`src/rtl/rr_lease_arbiter.sv`:
```
// Four-requester round-robin lease arbiter: grant held until release, one dead cycle between grants.
// Optional tenure timeout with force-revoke and expired mask is compiled in by defining LEASE_TIMEOUT_EN.
module rr_lease_arbiter #(
    parameter int HOLD_MAX = 15,
    parameter int CNT_W    = 4
) (
    input  logic       clk,
    input  logic       reset,
    input  logic [3:0] req,
    output logic [3:0] grant,
    output logic [1:0] grant_id,
    output logic       busy,
    output logic       revoke
);

    typedef enum logic [1:0] {
        ST_IDLE  = 2'd0,
        ST_GRANT = 2'd1,
        ST_GAP   = 2'd2
    } state_e;

    state_e     state_q;
    logic [1:0] ptr_q;
    logic [3:0] grant_q;
    logic [1:0] grant_id_q;
    logic       busy_q;

    logic [3:0] elig_s;
    logic [7:0] elig_dbl_s;
    logic [3:0] elig_rot_s;
    logic [1:0] off_s;
    logic [1:0] sel_s;
    logic       any_elig_s;

`ifdef LEASE_TIMEOUT_EN
    localparam logic [CNT_W-1:0] CNT_LAST = CNT_W'(HOLD_MAX - 1);

    logic [CNT_W-1:0] cnt_q;
    logic [3:0]       xm_q;
    logic             revoke_q;

    assign elig_s = req & ~xm_q;
    assign revoke = revoke_q;
`else
    logic [31:0] cfg_unused_s;

    assign cfg_unused_s = 32'(HOLD_MAX + CNT_W);
    assign elig_s       = req;
    assign revoke       = 1'b0;
`endif

    // Rotate eligibility so bit 0 is the requester at ptr, then pick the lowest set bit.
    assign elig_dbl_s = {elig_s, elig_s};
    assign elig_rot_s = elig_dbl_s[ptr_q +: 4];
    assign any_elig_s = |elig_s;
    assign sel_s      = ptr_q + off_s;

    // Priority encoder over the rotated eligibility vector.
    always_comb begin
        off_s = 2'd0;
        casez (elig_rot_s)
            4'b???1: off_s = 2'd0;
            4'b??10: off_s = 2'd1;
            4'b?100: off_s = 2'd2;
            4'b1000: off_s = 2'd3;
            default: off_s = 2'd0;
        endcase
    end

    // Lease FSM with registered grant, grant_id, busy and revoke.
    always_ff @(posedge clk or negedge reset) begin
        if (!reset) begin
            state_q    <= ST_IDLE;
            ptr_q      <= 2'd0;
            grant_q    <= 4'b0000;
            grant_id_q <= 2'd0;
            busy_q     <= 1'b0;
`ifdef LEASE_TIMEOUT_EN
            cnt_q      <= '0;
            xm_q       <= 4'b0000;
            revoke_q   <= 1'b0;
`endif
        end else begin
`ifdef LEASE_TIMEOUT_EN
            revoke_q <= 1'b0;
            // A requester seen low is forgiven; a timeout below re-marks its own bit.
            xm_q     <= xm_q & req;
`endif
            case (state_q)
                ST_IDLE, ST_GAP: begin
                    if (any_elig_s) begin
                        state_q    <= ST_GRANT;
                        grant_q    <= 4'b0001 << sel_s;
                        grant_id_q <= sel_s;
                        ptr_q      <= sel_s + 2'd1;
                        busy_q     <= 1'b1;
`ifdef LEASE_TIMEOUT_EN
                        cnt_q      <= '0;
`endif
                    end else begin
                        state_q    <= ST_IDLE;
                        grant_q    <= 4'b0000;
                        grant_id_q <= 2'd0;
                        busy_q     <= 1'b0;
                    end
                end
                ST_GRANT: begin
                    if (!req[grant_id_q]) begin
                        state_q    <= ST_GAP;
                        grant_q    <= 4'b0000;
                        grant_id_q <= 2'd0;
                        busy_q     <= 1'b0;
`ifdef LEASE_TIMEOUT_EN
                    end else if (cnt_q == CNT_LAST) begin
                        state_q          <= ST_GAP;
                        grant_q          <= 4'b0000;
                        grant_id_q       <= 2'd0;
                        busy_q           <= 1'b0;
                        revoke_q         <= 1'b1;
                        xm_q[grant_id_q] <= 1'b1;
                    end else begin
                        cnt_q <= cnt_q + CNT_W'(1);
`else
                    end else begin
                        state_q <= ST_GRANT;
`endif
                    end
                end
                default: begin
                    state_q    <= ST_IDLE;
                    grant_q    <= 4'b0000;
                    grant_id_q <= 2'd0;
                    busy_q     <= 1'b0;
                end
            endcase
        end
    end

    assign grant    = grant_q;
    assign grant_id = grant_id_q;
    assign busy     = busy_q;

endmodule

```
`config.mk`:
```
export PLATFORM = ihp-sg13g2
export DESIGN_NAME = rr_lease_arbiter
export DESIGN_NICKNAME = d
export VERILOG_FILES = /design/src/rtl/rr_lease_arbiter.sv
export SDC_FILE = /design/constraint.sdc
export NUM_CORES = 1
export LEC_CHECK = 0
export BUFFER_PORTS_ARGS = -buffer_cell sg13g2_buf_2
export CELL_PAD_IN_SITES_DETAIL_PLACEMENT = 0
export CELL_PAD_IN_SITES_GLOBAL_PLACEMENT = 1
export CORE_AREA = 25 25 88 91
export CTS_BUF_LIST = sg13g2_buf_8
export CTS_CLUSTER_SIZE = 7
export DETAILED_ROUTE_END_ITERATION = 10
export DIE_AREA = 0 0 113 116
export PLACE_DENSITY = 0.59
export SLEW_MARGIN = 30
export SYNTH_ARGS = -nofsm -noshare
export SYNTH_HDL_FRONTEND = slang
export SYNTH_SLANG_ARGS = --single-unit
```
`constraint.sdc`:
```
create_clock -name clk -period 2.54 [get_ports clk]
set_input_delay 0.635 -clock clk [delete_from_list [all_inputs] [get_ports clk]]
set_output_delay 0.635 -clock clk [all_outputs]
set_load 0.01 [all_outputs]
```
# Word-level counts from Yosys, hierarchy flattened
# Cells that the tools add are included.
[word_totals]
wordCells = 35
output_inout_bits = 8
register_bits = 11
inputBits = 6
[op_classes]
eq_ne = 6
add_sub_neg = 2
n_lt_le_gt_ge = 1
shifts = 2
n_mux = 15
n_reduce_logical = 4
[op_table]
columns = ["cell", "n"]
rows = [
  ["4-bit two-way mux", 2],
  ["2-bit case mux with 2 select lines", 2],
  ["4-bit case mux with 2 select lines", 1],
  ["8-bit by 3-bit indexed part select with 4-bit output", 1],
  ["2-bit two-way mux", 3],
  ["2-bit case mux with 3 select lines", 1],
  ["2-bit equality test, second input constant", 2],
  ["4-bit equality test, second input constant", 1],
  ["1-bit two-way mux", 4],
  ["4-bit OR reduction", 1],
  ["1-bit by 2-bit << shifter with 4-bit output, first input constant", 1],
  ["3-bit equality test, second input constant", 1],
  ["2-bit by 3-bit < comparator with 1-bit output, second input constant", 1],
  ["2-bit by 1-bit adder with 2-bit output, second input constant", 1],
  ["2-bit adder", 1],
  ["1-bit binary-select mux with 2-bit select", 1],
  ["2-bit by 1-bit equality test with 1-bit output, second input constant", 1],
  ["2-bit zero test", 1],
  ["2-bit != test, second input constant", 1],
  ["1-bit case mux with 2 select lines", 1],
  ["2-bit AND reduction", 1],
  ["2-bit OR reduction", 1],
]

# Depth between registers and ports, before layout
# Gate-level depths: netlist of the first run.
[logic_depth]
ltp_word = 7
mapped_depth = 6
ltp_nobuf = 6

# Worst setup path before layout of the first run
# OpenSTA, ideal clock, no wires.
[synth_path]
path_kind = "in2reg"
startpoint = "input port req[0]"
endpoint = "register ptr_q[1]"
path_buffers = 0
slack_ns = 1.085
arrival_ns = 1.333
cell_stages = 5
required_ns = 2.418
path_cell_list = "nand2b_1 a21o_1 a221oi_1 mux2_1 mux2_1"
[synth_via]
elab_chain_cells = 5
word_cells_on_any_way = 9
[synth_lines]
columns = ["element", "line", "rtl"]
rows = [
  ["from (decl)", "9", "input logic [3:0] req,"],
  ["8-bit by 3-bit indexed part select with 4-bit output", "54", "assign elig_rot_s = elig_dbl_s[ptr_q +: 4];"],
  ["4-bit equality test (tied with other cells)", "61", "casez (elig_rot_s)"],
  ["2-bit case mux with 3 select lines", "61", ""],
  ["2-bit adder", "56", "assign sel_s = ptr_q + off_s;"],
  ["2-bit by 1-bit adder with 2-bit output", "95", "ptr_q <= sel_s + 2'd1;"],
  ["to (signal assigned)", "95", ""],
  ["to (decl)", "23", "logic [1:0] ptr_q;"],
]
# Parallel ways exist; a longest one is shown, timed or not.
# A chain may end at the register's enable or synchronous reset.

# Worst setup path in the final report of the first run
# Ends and elaborated chain as after synthesis.

==> results of run 1 <==
final timing paths:
kind	from	endpoint	slack (ns)	cells after the start
worst min-delay path	grant[2]	grant[2]	0.28	2
max in group asynchronous	reset	grant[1]	1.58	2
worst max register to register	ptr_q[1]	ptr_q[1]	1.34	5
worst min register to register	grant[2]	grant[2]	0.28	2
worst max-delay path	req[0]	ptr_q[1]	1.0	6
min in group asynchronous	reset	grant[2]	0.73	1
metrics by stage:
| stage | hold WS (ns) | total power, mW | area [um^2] |
|---|---|---|---|
| 2_1_floorplan | 0.286 | 0.526 | 1060 |
| 3_3_place_gp | 0.276 | 0.608 | 1160 |
| 3_5_place_dp | 0.281 | 0.606 | 1160 |
| 4_1_cts | 0.288 | 0.739 | 1240 |
| 5_1_grt | 0.305 | 0.777 | 1240 |
| 6_report | 0.284 | 0.728 | 1240 |
worst register-to-register path: cells and delay by family, from the launching register on:
kind               cells  stage delay [ns]
AOI/OAI and AO/OA      3             0.48
muxes                  2             0.34
DFF                    1             0.26
state kept, by name (all words and copies together) (netlist names):
name      cells
busy          1
grant         4
grant_id      2
ptr_q         2
state_q       2
layout make-up:
class,count,area share
Tie cell,1,0.00587
Clock buffer,3,0.0573
Inverter,8,0.0352
Clock inverter,1,0.00441
Multi-Input combinational cell,44,0.367
Timing Repair Buffer,13,0.0940
Sequential cell,11,0.436
routing by layer:
metal	part of all wire	track usage	vias up
Metal1	-	-	261
Metal2	0.64	0.0650	193
Metal4	0.0057	0	0
Metal5	0	0	-
Metal3	0.35	0.0302	6
layout by cell type (no fill, tap or decap), types with 3 or more instances in the layout:
cell	n
nand2_1	6
nor2_1	4
nor2b_1	3
buf_2	12
nand2b_1	3
o21ai_1	8
a21oi_1	4
buf_8	3
dfrbpq_1	11
a21o_1	3
inv_1	9
logic make-up after synthesis:
family,after synthesis,share of synthesized area
compound gates,19,0.187
buf+inv,10,0.0549
flops,11,0.509
mux,3,0.0703
other cells,1,0.00686
simple gates,22,0.172
report_power, final:
group          total [mW]  switching, mW  internal, mW
combinational       0.213          0.108         0.105
sequential          0.385         0.0381         0.347
clock               0.130         0.0417        0.0881
total               0.728          0.187         0.541
==> impl_metrics.yaml, run 1 <==
status:
  status: "finished clean"
logic_synthesis:
  synth_area_um2: 1060
  yosysWarnings: 1
  ys_seq_area_frac: 0.509
  yosys.area.top_type_share: 0.509
  yosysMostFrequentCell: "dfrbpq_1"
  synth_cell_types: 19
  yosys-top-cells-count: "dfrbpq_1, inv_1, o21ai_1"
  synth.net_count: 72
  syn_inst: 66
  syn_avg_cell_area_um2: 16.0
  synth.area.top_cells: "dfrbpq_1, o21ai_1, inv_1"
  yosys_most_used_dff: "dfrbpq_1"
  yosysTopAreaCell: "dfrbpq_1"
  synth_seq_cells: 11
die:
  die_height_um: 116
  dieWidth_um: 113
  num_tap_cells: 0
  initial_core_util: 0.264
  io_pins: 14
  fp.dieArea_um2: 13100
  core_um2: 4010
  rows: 17
route:
  drtIter0Drc: 31
  drtAntennaViolNets: 0
  dr_wl_metal4_um: 11
  wl_per_cell_um: 23.9
  wl_um: 1940
  drtPass1Iterations: 2
  vias: 460
  wl_metal2_um: 1250
  avgViaCountPerCell: 5.68
  drc: 0
  wl_metal3_um: 680
hold_path:
  hold_path.class: "flip-flop to flip-flop"
clock_tree:
  cts_root_buf: "buf_8"
  htreeDepth: 1
  ctsHoldBuffers: 0
  cts.sinks: 11
  cts_resized: 0
  numCtsBuffers: 3
  cts_tree: "built"
  post-cts-setup-buffers: 0
  worstSkewPairLatency_ns: 0.13
  cts.reportedPaths.clkPinSlew_ns: 0.03
  clock_path_buffers: 2
global_route:
  grt_pass1_vias: 489
  grt_max_degree: 9
  grt_pass1_wl_um: 3200
  grt.overflow.total: 0
  antenna_found_initial: 0
  grt_usage: 0.0229
critical_path:
  slowest_stage: "a221oi_1"
  worstPathRequired_ns: 2.55
  path_cells: "buf_2 -> nand2b_1 -> a21o_1 -> a221oi_1 -> mux2_1 -> mux2_1"
  end_kind: "flip-flop"
  cp_top_family: "compound AO/OA/AOI/OAI gates"
  path_class: "input port to flip-flop"
  start_kind: "input port"
  cp.buffers_inverters: 1
  cp.arrival_ns: 1.55
  crit_path_max_incr_delay_ns: 0.27
  path_common_cell: "mux2_1"
  path_max_fanout: 8
placed_design:
  post-place-cells: 77
  gp_congestion: 0.456
  port_buffers: 12
  place_ws_ns: 0.873
  dpl.hpwl_um: 1580
timing:
  hold_viol: 0
  setup-tns-final_ns: 0
  max_freq_mhz: 649
  grt_setup_unrepaired: "false"
  skew_ns: 0.00269
  setup_viol: 0
  worst_slack_ns: 0.999
  relSlewSlack: 0.864
  max_slew.worst_pin.slew_ns: 0.342
  drv_fanout: 0
  finalCriticalPeriod_ns: 1.54
  post-route-period-util: 0.607
  slew_viol_final: 0
power_and_ir_drop:
  ir_drop_v: 0.00332
  p_per_area_nw_per_um2: 589
  p_leak_nw: 177
flow_run:
  cap_violations: 0
cells_and_area:
  multi_input_area_um2: 454
  area_growth_syn_to_layout_pct: 16.8
  layout.nets: 88
  instances_no_fill: 81
  nFillCells: 279
  register_area_um2: 539
  layout-drive-gt1-share: 0.185
  antenna_cells: 0
  postLayoutCoreUtil: 0.308
Note: power is estimated with default switching activity, not from simulation.
==> run 2, diff against run 1 <==
clock period = 1.6 ns   (was 2.54 ns; I/O delays follow)
==> run 2 against run 1 <==
Net effect:
- register-to-register slack worse by 0.93 ns
- power up 60%
- flip-flop and latch count unchanged
- critical path depth up 1
- clock skew down 0.0019 ns
- clock power up 62%
- highest routed layer is now Metal3
==> impl_metrics.yaml, run 2 (same netlist as run 1, synthesis figures left out) <==
clock_tree:
  cts_resized: 0
  ctsHoldBuffers: 0
  cts_root_buf: "buf_8"
  cts.sinks: 11
  numCtsBuffers: 3
  clock_path_buffers: 2
  cts_tree: "built"
  cts.reportedPaths.clkPinSlew_ns: 0.03
  post-cts-setup-buffers: 0
  worstSkewPairLatency_ns: 0.12
  htreeDepth: 1
cells_and_area:
  fin_area_um2: 1240
  postLayoutCoreUtil: 0.310
  layout-drive-gt1-share: 0.183
  layout_commonest_cell: "buf_2"
  area_growth_syn_to_layout_pct: 17.5
  largest_reg_flops: 4
  final_cell_mix: "buf_2, dfrbpq_1, inv_1, o21ai_1, nand2_1"
  instances_no_fill: 82
  layout.nets: 89
  antenna_cells: 0
timing:
  skew_ns: 0.000816
  setup-tns-final_ns: 0
  drv_fanout: 0
  whs_ns: 0.284
  worst_slack_ns: 0.319
  max_slew.worst_pin.slew_ns: 0.312
  grt_setup_unrepaired: "false"
  post-route-period-util: 0.801
  relSlewSlack: 0.875
  finalCriticalPeriod_ns: 1.28
  hold_viol: 0
  setup_viol: 0
  slew_viol_final: 0
  max_freq_mhz: 781
power_and_ir_drop:
  power.sequential.fraction: 0.525
  power_frac_clock: 0.181
  p_per_area_nw_per_um2: 935
  p_int_mw: 0.861
  p_leak_nw: 176
  p_sw_mw: 0.301
  finalPower_mw: 1.16
  combPwrFrac: 0.294
  ir_drop_v: 0.00624
  swShare: 0.259
die:
  initial_core_util: 0.264
  fp.dieArea_um2: 13100
  num_tap_cells: 0
  core_um2: 4010
  io_pins: 14
  die_height_um: 116
  rows: 17
  dieWidth_um: 113
placed_design:
  dpl.hpwl_um: 1560
  gp_congestion: 0.456
  post-place-cells: 78
  place_ws_ns: 0.205
  port_buffers: 12
  dpl_cell_area_um2: 1170
global_route:
  grt_max_degree: 9
  grt.overflow.total: 0
  grt_pass1_vias: 511
  gr-usage-metal3: 0.0316
  grt_pass1_wl_um: 3140
  grt_util_metal2: 0.0598
  antenna_found_initial: 0
  grt_usage: 0.0222
  globalRoutemetal4Util: 0
  grt-busiest-layer: "Metal2"
route:
  drc: 0
  wl_per_cell_um: 23.8
  drtPass1Iterations: 4
  vias: 463
  wl_um: 1950
  drtIter0Drc: 23
  drtAntennaViolNets: 0
  avgViaCountPerCell: 5.65
status:
  status: "finished clean"
critical_path:
  worstPathRequired_ns: 1.61
  end_kind: "flip-flop"
  path_class: "input port to flip-flop"
  path_max_fanout: 6
  cp.arrival_ns: 1.29
  start_kind: "input port"
flow_run:
  cap_violations: 0
hold_path:
  hold_path.class: "flip-flop to flip-flop"
## run 2: changes by cell type in the layout (fill, tap and decap cells not counted)
cell   change
buf_1      +1
## run 2: layout make-up
class                   instances  area, um^2
clock buffers                   3        70.8
clock inverters                 1        5.44
fillers                       285        2770
inverters                       8        43.5
multi-input cells              44         454
flip-flops and latches         11         539
tie cells                       1        7.26
repair buffers                 14         123
## run 2: worst max-delay path, stage by stage
cell	delay [ns]
buf_2	0.09
inv_1	0.05
a21oi_1	0.04
a21o_1	0.12
a221oi_1	0.26
mux2_1	0.22
mux2_1	0.11
## run 2: path summary, 6_finish.rpt
kind / start / endpoint / slack, ns / depth (start not counted)
max: req[2] / ptr_q[1] / 0.32 / 7
min: grant[0] / grant[0] / 0.28 / 2
max reg2reg: ptr_q[1] / ptr_q[1] / 0.41 / 5
min reg2reg: grant[0] / grant[0] / 0.28 / 2
max in group asynchronous: reset / ptr_q[0] / 0.86 / 2
min in group asynchronous: reset / grant[2] / 0.49 / 1
## run 2: power by group through the flow
| stage | Sequential [mW] | Combinational [mW] | Clock (mW) |
|---|---|---|---|
| final | 0.610 | 0.342 | 0.210 |
| after global routing | 0.623 | 0.388 | 0.220 |
| after CTS | 0.613 | 0.351 | 0.212 |
| after detailed placement | 0.616 | 0.349 | 0 |
| after global placement | 0.616 | 0.351 | 0 |
| after floorplan | 0.616 | 0.219 | 0 |
## run 2: per-layer routing
layer	wire [um]	vias to the layer above
Metal1	-	263
Metal2	1240	200
Metal3	706	0
Metal4	0	0
Metal5	0	-
==> run 3, diff against run 2 <==
PLACE_DENSITY = 0.61   (was 0.59)
clock period = 1.07 ns   (was 1.6 ns; I/O delays follow)
==> run 3 against run 2 <==
Net effect:
- utilization rose by 4.5 points
- power rose by 58%
- register-to-register slack got worse by 0.40 ns
- via count rose by 14%
- global-route usage rose by 0.27 points
- non-clock buffer count rose by 19
- flip-flop and latch count did not move
- critical path depth did not move
- worst hold slack got worse by 0.00094 ns
- clock skew barely moved
- largest cell class unchanged
==> impl_metrics.yaml, run 3 (same netlist as run 1, synthesis figures left out) <==
power_and_ir_drop:
  swShare: 0.261
  p_leak_nw: 169
  p_per_area_nw_per_um2: 1290
  p_sw_mw: 0.479
  combPwrFrac: 0.339
  ir_drop_v: 0.00624
  power.sequential.fraction: 0.493
  power_frac_clock: 0.168
  p_int_mw: 1.36
clock_tree:
  cts.sinks: 11
  cts_root_buf: "buf_8"
  worstSkewPairLatency_ns: 0.12
  htreeDepth: 1
  cts_tree: "built"
  cts.reportedPaths.clkPinSlew_ns: 0.03
  numCtsBuffers: 3
  clock_path_buffers: 2
die:
  rows: 17
  die_height_um: 116
  num_tap_cells: 0
  dieWidth_um: 113
  io_pins: 14
  core_um2: 4010
  initial_core_util: 0.264
  fp.dieArea_um2: 13100
flow_run:
  cap_violations: 0
placed_design:
  dpl.hpwl_um: 1710
  port_buffers: 12
  post-place-cells: 95
  place_ws_ns: -0.124
  gp_congestion: 0.456
timing:
  max_freq_mhz: 936
  worst_slack_ns: 0.00198
  skew_ns: 0.00120
  hold_viol: 0
  whs_ns: 0.283
  grt_setup_unrepaired: "true"
  finalCriticalPeriod_ns: 1.07
  post-route-period-util: 0.998
  relSlewSlack: 0.917
  slew_viol_final: 0
  setup_viol: 0
  drv_fanout: 0
  max_slew.worst_pin.slew_ns: 0.208
route:
  drtPass1Iterations: 3
  drtIter0Drc: 41
  drc: 0
  avgViaCountPerCell: 5.22
  vias: 527
  drtAntennaViolNets: 0
  wl_um: 2140
  wl_per_cell_um: 21.2
hold_path:
  whs_path_depth: 2
  hold_path.class: "flip-flop to flip-flop"
critical_path:
  path_max_fanout: 3
  ff2ff_path_depth: 6
  start_kind: "input port"
  cp.arrival_ns: 1.08
  path_class: "input port to flip-flop"
  path_cells: "buf_2 -> nand2b_1 -> a21o_1 -> a221oi_1 -> buf_1 -> mux2_1 -> mux2_1"
  slowest_stage: "mux2_1"
  path_common_cell: "mux2_1"
  crit_path_max_incr_delay_ns: 0.16
  end_kind: "flip-flop"
  cp_top_family: "compound AO/OA/AOI/OAI gates"
  r2r_setup_slack_ns: 0.01
  worstPathRequired_ns: 1.08
  cp.buffers_inverters: 2
  cp.depth: 7
cells_and_area:
  antenna_cells: 0
  layout_commonest_cell: "buf_1"
  area_growth_syn_to_layout_pct: 34.6
  layout.nets: 108
  final_cell_mix: "buf_1, buf_2, dfrbpq_1, inv_1, o21ai_1"
  layout-drive-gt1-share: 0.238
  largest_reg_flops: 4
  instances_no_fill: 101
global_route:
  antenna_found_initial: 0
  grt_usage: 0.0248
  grt_pass1_vias: 593
  grt_pass1_wl_um: 3530
  grt_max_degree: 9
  grt.overflow.total: 0
status:
  status: "finished clean"
-- run 3: cell count changes in the layout (fill, tap and decap cells not counted), sizes merged --
cell	delta
buf	+19
-- run 3: path summary, 6_finish.rpt --
kind | to | start
min in group asynchronous | ptr_q[1] | reset
max | ptr_q[1] | req[0]
max reg2reg | ptr_q[1] | ptr_q[0]
max in group asynchronous | ptr_q[0] | reset
min reg2reg | grant[0] | grant[0]
min | grant[0] | grant[0]
-- run 3: routing by layer --
| metal | vias up | global-route usage | wire [um] |
|---|---|---|---|
| Metal5 | - | 0 | 0 |
| Metal4 | 0 | 0 | 13 |
| Metal3 | 4 | 0.0358 | 768 |
| Metal2 | 220 | 0.0665 | 1360 |
| Metal1 | 303 | - | - |
-- run 3: worst min-delay path, delay by kind of cell (launching register included) --
kind / cells / cell delay, ns
compound gates: 1 / 0.04
flops: 1 / 0.17
simple gates: 1 / 0.04
-- run 3: cell type report --
type | count | area (um^2)
Multi-Input combinational cell | 44 | 464
Sequential cell | 11 | 541
Tie cell | 1 | 7.26
Clock buffer | 3 | 70.8
Timing Repair Buffer | 33 | 290
Clock inverter | 1 | 5.44
Fill cell | 265 | 2590
Inverter | 8 | 45.4
-- run 3: power by group through the flow --
stage	sequential, mW	clock [mW]	combinational [mW]
6_report	0.905	0.308	0.623
5_1_grt	0.922	0.331	0.705
4_1_cts	0.906	0.314	0.624
3_5_place_dp	0.906	0	0.601
3_3_place_gp	0.905	0	0.599
2_1_floorplan	0.922	0	0.328
-- run 3: metrics by stage --
| step | setup TNS (ns) | area (um^2) | utilization | power [mW] |
|---|---|---|---|---|
| detailed placement | -0.759 | 1300 | 0.324 | 1.51 |
| finish | 0 | 1420 | 0.355 | 1.84 |
| global route | -0.112 | 1420 | 0.355 | 1.96 |
| CTS | 0 | 1400 | 0.349 | 1.84 |
| global placement | -0.565 | 1300 | 0.324 | 1.50 |
| floorplan | -0.0179 | 1060 | - | 1.25 |
-- run 3: repair_timing --
action | CTS | global route
hold buffers | 0 | 0
setup buffers | 2 | 1
pin swaps | 4 | 5
endpoints found under the hold margin | 0 | 0
gates cloned | 0 | 0
setup endpoints to repair | 3 | 7
resized for setup | 4 | 3
